## config.mk

```make
export PLATFORM = ihp-sg13g2
export DESIGN_NAME = axi_coeff_bank
export DESIGN_NICKNAME = d
export VERILOG_FILES = /design/src/rtl/axi_coeff_pkg.sv /design/src/rtl/coeff_bank_regs.sv /design/src/rtl/axi_coeff_bank.sv
export SDC_FILE = /design/constraint.sdc
export NUM_CORES = 2
export LEC_CHECK = 0
export ABC_CLOCK_PERIOD_IN_PS = 2000
export BUFFER_PORTS_ARGS = -buffer_cell sg13g2_buf_2
export CAP_MARGIN = 10
export CORE_ASPECT_RATIO = 1.2
export CORE_UTILIZATION = 28
export DETAILED_ROUTE_END_ITERATION = 10
export GPL_TIMING_DRIVEN = 0
export MAX_ROUTING_LAYER = Metal4
export PLACE_DENSITY = 0.49
export SYNTH_ARGS = -nofsm -noshare
export SYNTH_HDL_FRONTEND = slang
export SYNTH_SLANG_ARGS = --single-unit
```

## constraint.sdc

```tcl
create_clock -name clk -period 2 [get_ports clk]
set_clock_uncertainty 0.1 [all_clocks]
set_input_delay 0.4 -clock clk [delete_from_list [all_inputs] [get_ports clk]]
set_output_delay 0.4 -clock clk [all_outputs]
set_load 0.01 [all_outputs]
```

## src/rtl/axi_coeff_pkg.sv

```systemverilog
// Shared definitions for the AXI4-Lite coefficient bank.
// Holds the register-map word indices, the CTRL/STATUS bit positions and
// the AXI response encodings. It also holds the write/read FSM state
// encodings and a helper that assembles the STATUS word.
package axi_coeff_pkg;

   localparam int CTRL_WORD       = 62;
   localparam int STATUS_WORD     = 63;

   localparam int CTRL_COMMIT_BIT = 0;
   localparam int CTRL_IMM_BIT    = 1;

   localparam int STATUS_PEND_BIT = 0;
   localparam int STATUS_CNT_LSB  = 8;

   localparam logic [1:0] RESP_OKAY   = 2'b00;
   localparam logic [1:0] RESP_SLVERR = 2'b10;

   typedef enum logic [1:0] {
      WR_IDLE      = 2'd0,
      WR_HAVE_ADDR = 2'd1,
      WR_HAVE_DATA = 2'd2,
      WR_RESP      = 2'd3
   } wr_state_e;

   typedef enum logic {
      RD_IDLE  = 1'b0,
      RD_VALID = 1'b1
   } rd_state_e;

   function automatic logic [31:0] make_status(input logic pending, input logic [7:0] count);
      logic [31:0] s;
      s = '0;
      s[STATUS_PEND_BIT] = pending;
      s[STATUS_CNT_LSB +: 8] = count;
      return s;
   endfunction

endpackage

```

## src/rtl/coeff_bank_regs.sv

```systemverilog
// Shadow and active coefficient storage plus the bank swap logic.
// Ports:
//   clk, rst            clock, asynchronous active-low reset
//   wr_en/wr_idx        shadow write strobe and coefficient index
//   wr_data/wr_strb     AXI write data and byte strobes
//   commit_set          CTRL write with the commit bit set
//   imm_set             CTRL write requesting an immediate swap
//   frame_start         frame boundary pulse
//   rd_idx/rd_val       shadow read index and its sign-extended value
//   coeff               active bank, flat, coefficient k at [k*CW +: CW]
//   coeff_update        one-cycle pulse, the cycle after a swap
//   commit_pending      a swap is armed
//   swap_count          number of swaps, mod 256
module coeff_bank_regs
   import axi_coeff_pkg::*;
#(
   parameter int KSIZE = 5,
   parameter int CW    = 16,
   parameter int WW    = 6
) (
   input  logic                      clk,
   input  logic                      rst,
   input  logic                      wr_en,
   input  logic [WW-1:0]             wr_idx,
   input  logic [31:0]               wr_data,
   input  logic [3:0]                wr_strb,
   input  logic                      commit_set,
   input  logic                      imm_set,
   input  logic                      frame_start,
   input  logic [WW-1:0]             rd_idx,
   output logic [31:0]               rd_val,
   output logic [KSIZE*KSIZE*CW-1:0] coeff,
   output logic                      coeff_update,
   output logic                      commit_pending,
   output logic [7:0]                swap_count
);

   localparam int NCOEF = KSIZE * KSIZE;

   logic [CW-1:0] shadow [NCOEF];
   logic [CW-1:0] active [NCOEF];
   logic [CW-1:0] bit_mask;
   logic [CW-1:0] rd_raw;
   logic          imm_req;
   logic          swap;
   logic          unused_wr_bits;

   // Bytes of the 32-bit word above CW have no storage.
   assign unused_wr_bits = ^{wr_data, wr_strb};

   always_comb begin
      bit_mask = '0;
      for (int i = 0; i < CW; i++) begin
         bit_mask[i] = wr_strb[i / 8];
      end
   end

   assign swap = imm_req | (frame_start & commit_pending);

   // Active takes the pre-write shadow contents when a shadow write
   // lands in the swap cycle (both use the old shadow value).
   always_ff @(posedge clk or negedge rst) begin
      if (!rst) begin
         for (int k = 0; k < NCOEF; k++) begin
            shadow[k] <= '0;
            active[k] <= '0;
         end
      end else begin
         for (int k = 0; k < NCOEF; k++) begin
            if (swap) begin
               active[k] <= shadow[k];
            end
            if (wr_en && (int'(wr_idx) == k)) begin
               shadow[k] <= (shadow[k] & ~bit_mask) | (wr_data[CW-1:0] & bit_mask);
            end
         end
      end
   end

   // A new commit wins over the clearing swap, so a CTRL write that
   // coincides with a swap stays armed for the next frame_start.
   always_ff @(posedge clk or negedge rst) begin
      if (!rst) begin
         commit_pending <= 1'b0;
         imm_req        <= 1'b0;
         swap_count     <= '0;
         coeff_update   <= 1'b0;
      end else begin
         coeff_update <= swap;
         imm_req      <= imm_set;
         if (swap) begin
            swap_count <= swap_count + 8'd1;
         end
         if (commit_set) begin
            commit_pending <= 1'b1;
         end else if (swap) begin
            commit_pending <= 1'b0;
         end
      end
   end

   always_comb begin
      rd_raw = '0;
      for (int k = 0; k < NCOEF; k++) begin
         if (int'(rd_idx) == k) begin
            rd_raw = shadow[k];
         end
      end
      rd_val = 32'(signed'(rd_raw));
   end

   for (genvar g = 0; g < NCOEF; g++) begin : g_coeff
      assign coeff[g*CW +: CW] = active[g];
   end

endmodule

```

## src/rtl/axi_coeff_bank.sv

```systemverilog
// AXI4-Lite slave for a double-buffered KSIZE x KSIZE coefficient bank.
// Ports:
//   clk, rst                  clock, asynchronous active-low reset
//   s_axi_aw*/w*/b*           write address, write data, write response
//   s_axi_ar*/r*              read address, read data
//   frame_start               frame boundary pulse for deferred swaps
//   coeff                     active bank, flat
//   coeff_update              one-cycle pulse after a swap
//   dbg_wr_state/dbg_rd_state current write/read FSM state
// Handshakes: a transfer happens on a rising edge where valid and ready are
// both high. A source holds valid and its payload stable until that edge.
// A ready never depends on the matching valid.
module axi_coeff_bank
   import axi_coeff_pkg::*;
#(
   parameter int KSIZE     = 5,
   parameter int CW        = 16,
   parameter int ADDR_BITS = 8
) (
   input  logic                      clk,
   input  logic                      rst,
   input  logic [ADDR_BITS-1:0]      s_axi_awaddr,
   input  logic                      s_axi_awvalid,
   output logic                      s_axi_awready,
   input  logic [31:0]               s_axi_wdata,
   input  logic [3:0]                s_axi_wstrb,
   input  logic                      s_axi_wvalid,
   output logic                      s_axi_wready,
   output logic [1:0]                s_axi_bresp,
   output logic                      s_axi_bvalid,
   input  logic                      s_axi_bready,
   input  logic [ADDR_BITS-1:0]      s_axi_araddr,
   input  logic                      s_axi_arvalid,
   output logic                      s_axi_arready,
   output logic [31:0]               s_axi_rdata,
   output logic [1:0]                s_axi_rresp,
   output logic                      s_axi_rvalid,
   input  logic                      s_axi_rready,
   input  logic                      frame_start,
   output logic [KSIZE*KSIZE*CW-1:0] coeff,
   output logic                      coeff_update,
   output logic [1:0]                dbg_wr_state,
   output logic                      dbg_rd_state
);

   localparam int WW    = ADDR_BITS - 2;
   localparam int NCOEF = KSIZE * KSIZE;

   wr_state_e            wr_state, wr_next;
   rd_state_e            rd_state, rd_next;
   logic                 out_en;
   logic [ADDR_BITS-1:0] aw_q;
   logic [31:0]          w_data_q;
   logic [3:0]           w_strb_q;
   logic [1:0]           bresp_q;
   logic [31:0]          rdata_q;
   logic [1:0]           rresp_q;
   logic                 aw_hs, w_hs, ar_hs, wr_fire;
   logic [ADDR_BITS-1:0] eff_addr;
   logic [31:0]          eff_data;
   logic [3:0]           eff_strb;
   logic [WW-1:0]        wr_word, rd_word;
   logic                 wr_is_coeff, wr_is_ctrl;
   logic                 rd_is_coeff, rd_is_ctrl, rd_is_status;
   logic                 commit_set, imm_set, commit_pending;
   logic [7:0]           swap_count;
   logic [31:0]          coeff_rd;
   logic                 unused_addr_lsbs;

   assign unused_addr_lsbs = ^{eff_addr[1:0], s_axi_araddr[1:0]};

   // Holds every ready low until the first clock after reset release.
   always_ff @(posedge clk or negedge rst) begin
      if (!rst) out_en <= 1'b0;
      else      out_en <= 1'b1;
   end

   assign aw_hs = s_axi_awvalid & s_axi_awready;
   assign w_hs  = s_axi_wvalid  & s_axi_wready;
   assign ar_hs = s_axi_arvalid & s_axi_arready;

   // ---------------- write FSM ----------------
   always_ff @(posedge clk or negedge rst) begin
      if (!rst) wr_state <= WR_IDLE;
      else      wr_state <= wr_next;
   end

   always_comb begin
      wr_next = wr_state;
      case (wr_state)
         WR_IDLE: begin
            if (aw_hs && w_hs) wr_next = WR_RESP;
            else if (aw_hs)    wr_next = WR_HAVE_ADDR;
            else if (w_hs)     wr_next = WR_HAVE_DATA;
         end
         WR_HAVE_ADDR: if (w_hs)         wr_next = WR_RESP;
         WR_HAVE_DATA: if (aw_hs)        wr_next = WR_RESP;
         WR_RESP:      if (s_axi_bready) wr_next = WR_IDLE;
         default:                        wr_next = WR_IDLE;
      endcase
   end

   always_comb begin
      s_axi_awready = 1'b0;
      s_axi_wready  = 1'b0;
      s_axi_bvalid  = 1'b0;
      wr_fire       = 1'b0;
      case (wr_state)
         WR_IDLE: begin
            s_axi_awready = out_en;
            s_axi_wready  = out_en;
            wr_fire       = aw_hs & w_hs;
         end
         WR_HAVE_ADDR: begin
            s_axi_wready = out_en;
            wr_fire      = w_hs;
         end
         WR_HAVE_DATA: begin
            s_axi_awready = out_en;
            wr_fire       = aw_hs;
         end
         WR_RESP: s_axi_bvalid = 1'b1;
         default: ;
      endcase
   end

   assign s_axi_bresp  = bresp_q;
   assign dbg_wr_state = wr_state;

   always_ff @(posedge clk or negedge rst) begin
      if (!rst) begin
         aw_q     <= '0;
         w_data_q <= '0;
         w_strb_q <= '0;
         bresp_q  <= RESP_OKAY;
      end else begin
         if (aw_hs) aw_q <= s_axi_awaddr;
         if (w_hs) begin
            w_data_q <= s_axi_wdata;
            w_strb_q <= s_axi_wstrb;
         end
         if (wr_fire) bresp_q <= (wr_is_coeff || wr_is_ctrl) ? RESP_OKAY : RESP_SLVERR;
      end
   end

   // The half that completes last comes straight from the bus this cycle.
   assign eff_addr = (wr_state == WR_HAVE_ADDR) ? aw_q     : s_axi_awaddr;
   assign eff_data = (wr_state == WR_HAVE_DATA) ? w_data_q : s_axi_wdata;
   assign eff_strb = (wr_state == WR_HAVE_DATA) ? w_strb_q : s_axi_wstrb;

   assign wr_word     = eff_addr[ADDR_BITS-1:2];
   assign wr_is_coeff = int'(wr_word) < NCOEF;
   assign wr_is_ctrl  = int'(wr_word) == CTRL_WORD;
   assign commit_set  = wr_fire & wr_is_ctrl & eff_strb[0] & eff_data[CTRL_COMMIT_BIT];
   assign imm_set     = commit_set & eff_data[CTRL_IMM_BIT];

   // ---------------- read FSM ----------------
   always_ff @(posedge clk or negedge rst) begin
      if (!rst) rd_state <= RD_IDLE;
      else      rd_state <= rd_next;
   end

   always_comb begin
      rd_next = rd_state;
      case (rd_state)
         RD_IDLE:  if (ar_hs)        rd_next = RD_VALID;
         RD_VALID: if (s_axi_rready) rd_next = RD_IDLE;
         default:                    rd_next = RD_IDLE;
      endcase
   end

   always_comb begin
      s_axi_arready = out_en & (rd_state == RD_IDLE);
      s_axi_rvalid  = (rd_state == RD_VALID);
   end

   assign s_axi_rdata  = rdata_q;
   assign s_axi_rresp  = rresp_q;
   assign dbg_rd_state = rd_state;

   assign rd_word      = s_axi_araddr[ADDR_BITS-1:2];
   assign rd_is_coeff  = int'(rd_word) < NCOEF;
   assign rd_is_ctrl   = int'(rd_word) == CTRL_WORD;
   assign rd_is_status = int'(rd_word) == STATUS_WORD;

   always_ff @(posedge clk or negedge rst) begin
      if (!rst) begin
         rdata_q <= '0;
         rresp_q <= RESP_OKAY;
      end else if (ar_hs) begin
         rresp_q <= RESP_OKAY;
         if (rd_is_coeff)       rdata_q <= coeff_rd;
         else if (rd_is_status) rdata_q <= make_status(commit_pending, swap_count);
         else if (rd_is_ctrl)   rdata_q <= '0;
         else begin
            rdata_q <= '0;
            rresp_q <= RESP_SLVERR;
         end
      end
   end

   coeff_bank_regs #(
      .KSIZE (KSIZE),
      .CW    (CW),
      .WW    (WW)
   ) u_regs (
      .clk            (clk),
      .rst            (rst),
      .wr_en          (wr_fire & wr_is_coeff),
      .wr_idx         (wr_word),
      .wr_data        (eff_data),
      .wr_strb        (eff_strb),
      .commit_set     (commit_set),
      .imm_set        (imm_set),
      .frame_start    (frame_start),
      .rd_idx         (rd_word),
      .rd_val         (coeff_rd),
      .coeff          (coeff),
      .coeff_update   (coeff_update),
      .commit_pending (commit_pending),
      .swap_count     (swap_count)
   );

endmodule

```

==> results.md <==
* Outcome: finished with violations
* Failing checks: max-fanout violations, negative setup slack
* Worst Tran Pin Value at 0.6387 ns
* Via density at 7.333
* Final Hold Fails at 0
* Crit path from: s_axi_araddr[6]
* Power Total at 50.54 mW
* Crit path kind: primary input to flop
* Data arrival, critical path at 2.22 ns
* GRT Overall Usage at 0.1524
* Root Driver: buf_16
* Post-synthesis sequential element count at 858
* Final setup TNS at -0.3913 ns
* Worst-Skew Late Latency at 0.38 ns
* Worst-path fanout max at 8
* Lkg Pwr at 10280 nW
* H-Tree Depth at 4
* Routed wire length at 237100 um
* Core Area at 233900 um^2
* Core Util, Final at 0.3371
* Final Critical Period at 2.084 ns
* Final WS setup at -0.08446 ns
* Hold Path Class: primary input to flop
* Row count at 140
* Vias at 25300
* Antenna violations before repair at 3
* Die height at 566.1 um
* Clk buf depth at 3
* Metal2 Resource Use GR at 0.2416
* Netlist cell types at 34
* Gr ovfl total at 0
* Num ports at 505
* Synth top area cells: dfrbpq_1 64%, mux2_1 24%, a22oi_1 3.0%
* Max_cap viols at 0
* Post-synthesis cell area at 65810 um^2
* P&R area growth vs syn at 19.85%
* GP Congestion at 0.6593
* Chip Width at 477.6 um
* Clock-pin slew on the worst setup and hold paths at 0.03 ns
* Gate Count Post-Synth at 2544
* PortBufs at 470
* Synth warn at 1
* Pin count of the biggest net entering global routing at 17
* First-pass GRT wire length at 302000 um
* Hold path startpoint: s_axi_wdata[5]
* Most common flop cell mapped by yosys: dfrbpq_1
* Post-route ant nets at 0
* Final hold slack at 0.1274 ns
* Gr busiest metal: Metal2
* Most common cell in the netlist: mux2_1
* Worst R2R End: u_regs.shadow[247]
* Register-to-Register Path Depth at 10
* Tap cell count at 0
* Final instance area at 78870 um^2
* Unrepaired setup endpoints after global routing: false
* DP Worst Slack at -1.130 ns
* Post-route clock period utilization at 1.042
* Post-synthesis sequential area ratio at 0.6388
* Worst Hold Depth at 2
* Post-synth top area share at 0.6388
* Worst IR Drop VDD at 0.008274 V
* Metal3 usage at 0.1930
* R2R Setup Slk at 0.10 ns
* Pwr/cell area at 640.8 nW/um^2
* Dpl cells at 3286
* Max-fanout violation count at 1
* Dominant cell type by area after synthesis: dfrbpq_1
* HPWL Detailed at 195000 um
* DR DRC count at 0
* Achievable Freq at 479.7 MHz
* Final std cells w/o fill at 3450
* Hold path endpoint: w_data_q[5]
* Setup violators final at 9
* CP Launch Type: primary input
* Initial DRC Count at 2228
* Mean post-synth cell area at 25.87 um^2
* CTS Buf Count at 125
* CTS tree: built
* Metal4 usage at 0.01242
* Worst EP required at 2.14 ns
* First-pass iteration count of the detailed router at 5
* Routed len/inst at 68.71 um
* Total die area at 270300 um^2
* Most frequent cells after synthesis: 869 x mux2_1, 858 x dfrbpq_1, 182 x a22oi_1
* Area after DPL at 72050 um^2
* Relative slew slack at 0.7453
* Max-slew violations at 0
* R2R Path Start: dbg_wr_state[0]
* Clock Sinks at 858
* Ratio of cells with drive above 1 in the final layout at 0.2453
* Vias in the first global route at 26180
* Crit path capture type: flop
* Nets at 3506
* Starting Density at 0.2813
## metal layers
metal,routed length (um),part of all wire
Metal2,107900,0.46
Metal3,114900,0.48
Metal4,14240,0.060
Metal5,0,0
## repair_timing
| action | in CTS | in global routing |
|---|---|---|
| setup buffers | 26 | 14 |
| resized for setup | 106 | 52 |
| hold endpoints to repair | 1 | 4 |
| endpoints found under the setup margin | 471 | 490 |
| hold buffers | 1 | 4 |
| pin swaps | 19 | 9 |
## power breakdown
part,total [mW],switching [mW],internal [mW]
clock network,14.7,5.28,9.43
logic,6.58,3.56,3.01
registers,29.2,1.94,27.3
## area by class of cell
class	instances	area, um^2
Timing Repair Buffer	786	6969
Fill cell	14450	155100
Tie cell	3	21.77
Clock buffer	130	5897
Antenna cell	1	5.443
Inverter	26	141.5
Buffer	246	2636
Multi-Input combinational cell	1400	21170
Sequential cell	858	42030
## worst max path at each step
stage                   endpoint  slack [ns]
3_3_place_gp     u_regs.coeff[1]      -10.11
6_report          s_axi_rdata[9]       -0.08
5_1_grt           s_axi_rdata[4]      0.0002
4_1_cts        u_regs.coeff[202]       0.002
2_1_floorplan  u_regs.shadow[40]        0.40
3_5_place_dp      s_axi_rdata[4]       -1.13
## flip-flops by register name, summed over array words and instances, names as in the netlist, 2 cells and up
register and flops:
aw_q 6, s_axi_rdata 17, u_regs.swap_count 8, w_data_q 16, u_regs.coeff 400, w_strb_q 2, u_regs.shadow 400, dbg_wr_state 2
## cells in the final DEF, fill, tap and decap left out, types with 3 or more instances in the layout
cell type | Yosys | layout
and3_1 | 3 | 3
inv_1 | 26 | 26
nand2b_1 | 14 | 14
mux2_1 | 869 | 859
o21ai_1 | 19 | 19
nor3_1 | 33 | 24
nand3_1 | 23 | 23
nor3_2 | 9 | 18
and4_1 | 8 | 8
nand3b_1 | 7 | 7
xnor2_1 | 6 | 6
nor2b_1 | 11 | 9
nor4_2 | 3 | 5
buf_1 | 165 | 357
buf_2 | 29 | 573
buf_16 | 0 | 130
dfrbpq_1 | 858 | 857
a22oi_1 | 182 | 182
a21oi_1 | 25 | 25
a221oi_1 | 3 | 3
mux2_2 | 0 | 10
or2_1 | 7 | 7
nand2_1 | 58 | 51
nand2_2 | 0 | 7
nand4_1 | 26 | 26
dlygate4sd3_1 | 0 | 5
a21o_1 | 5 | 5
and2_1 | 8 | 8
buf_8 | 23 | 36
buf_4 | 41 | 61
nor2_1 | 70 | 68
## critical path, cell delays in order
cell	delay [ns]
buf_2	0.11
or4_1	0.22
buf_2	0.12
buf_2	0.18
nor2_1	0.18
buf_1	0.25
buf_4	0.25
a22oi_1	0.21
nand4_1	0.15
nor2_1	0.07
a22oi_1	0.07
## cells by family after synthesis
kind of cell,after synthesis,share of synthesized area
xor gates and xnor gates,8,0.001765
DFF,858,0.6388
AOI/OAI and AO/OA,234,0.03770
and+or+nand+nor,289,0.04029
buffers and inverters,284,0.04164
muxes,869,0.2396
other,2,0.0002206
No activity file was read; power rests on OpenSTA's default activity.
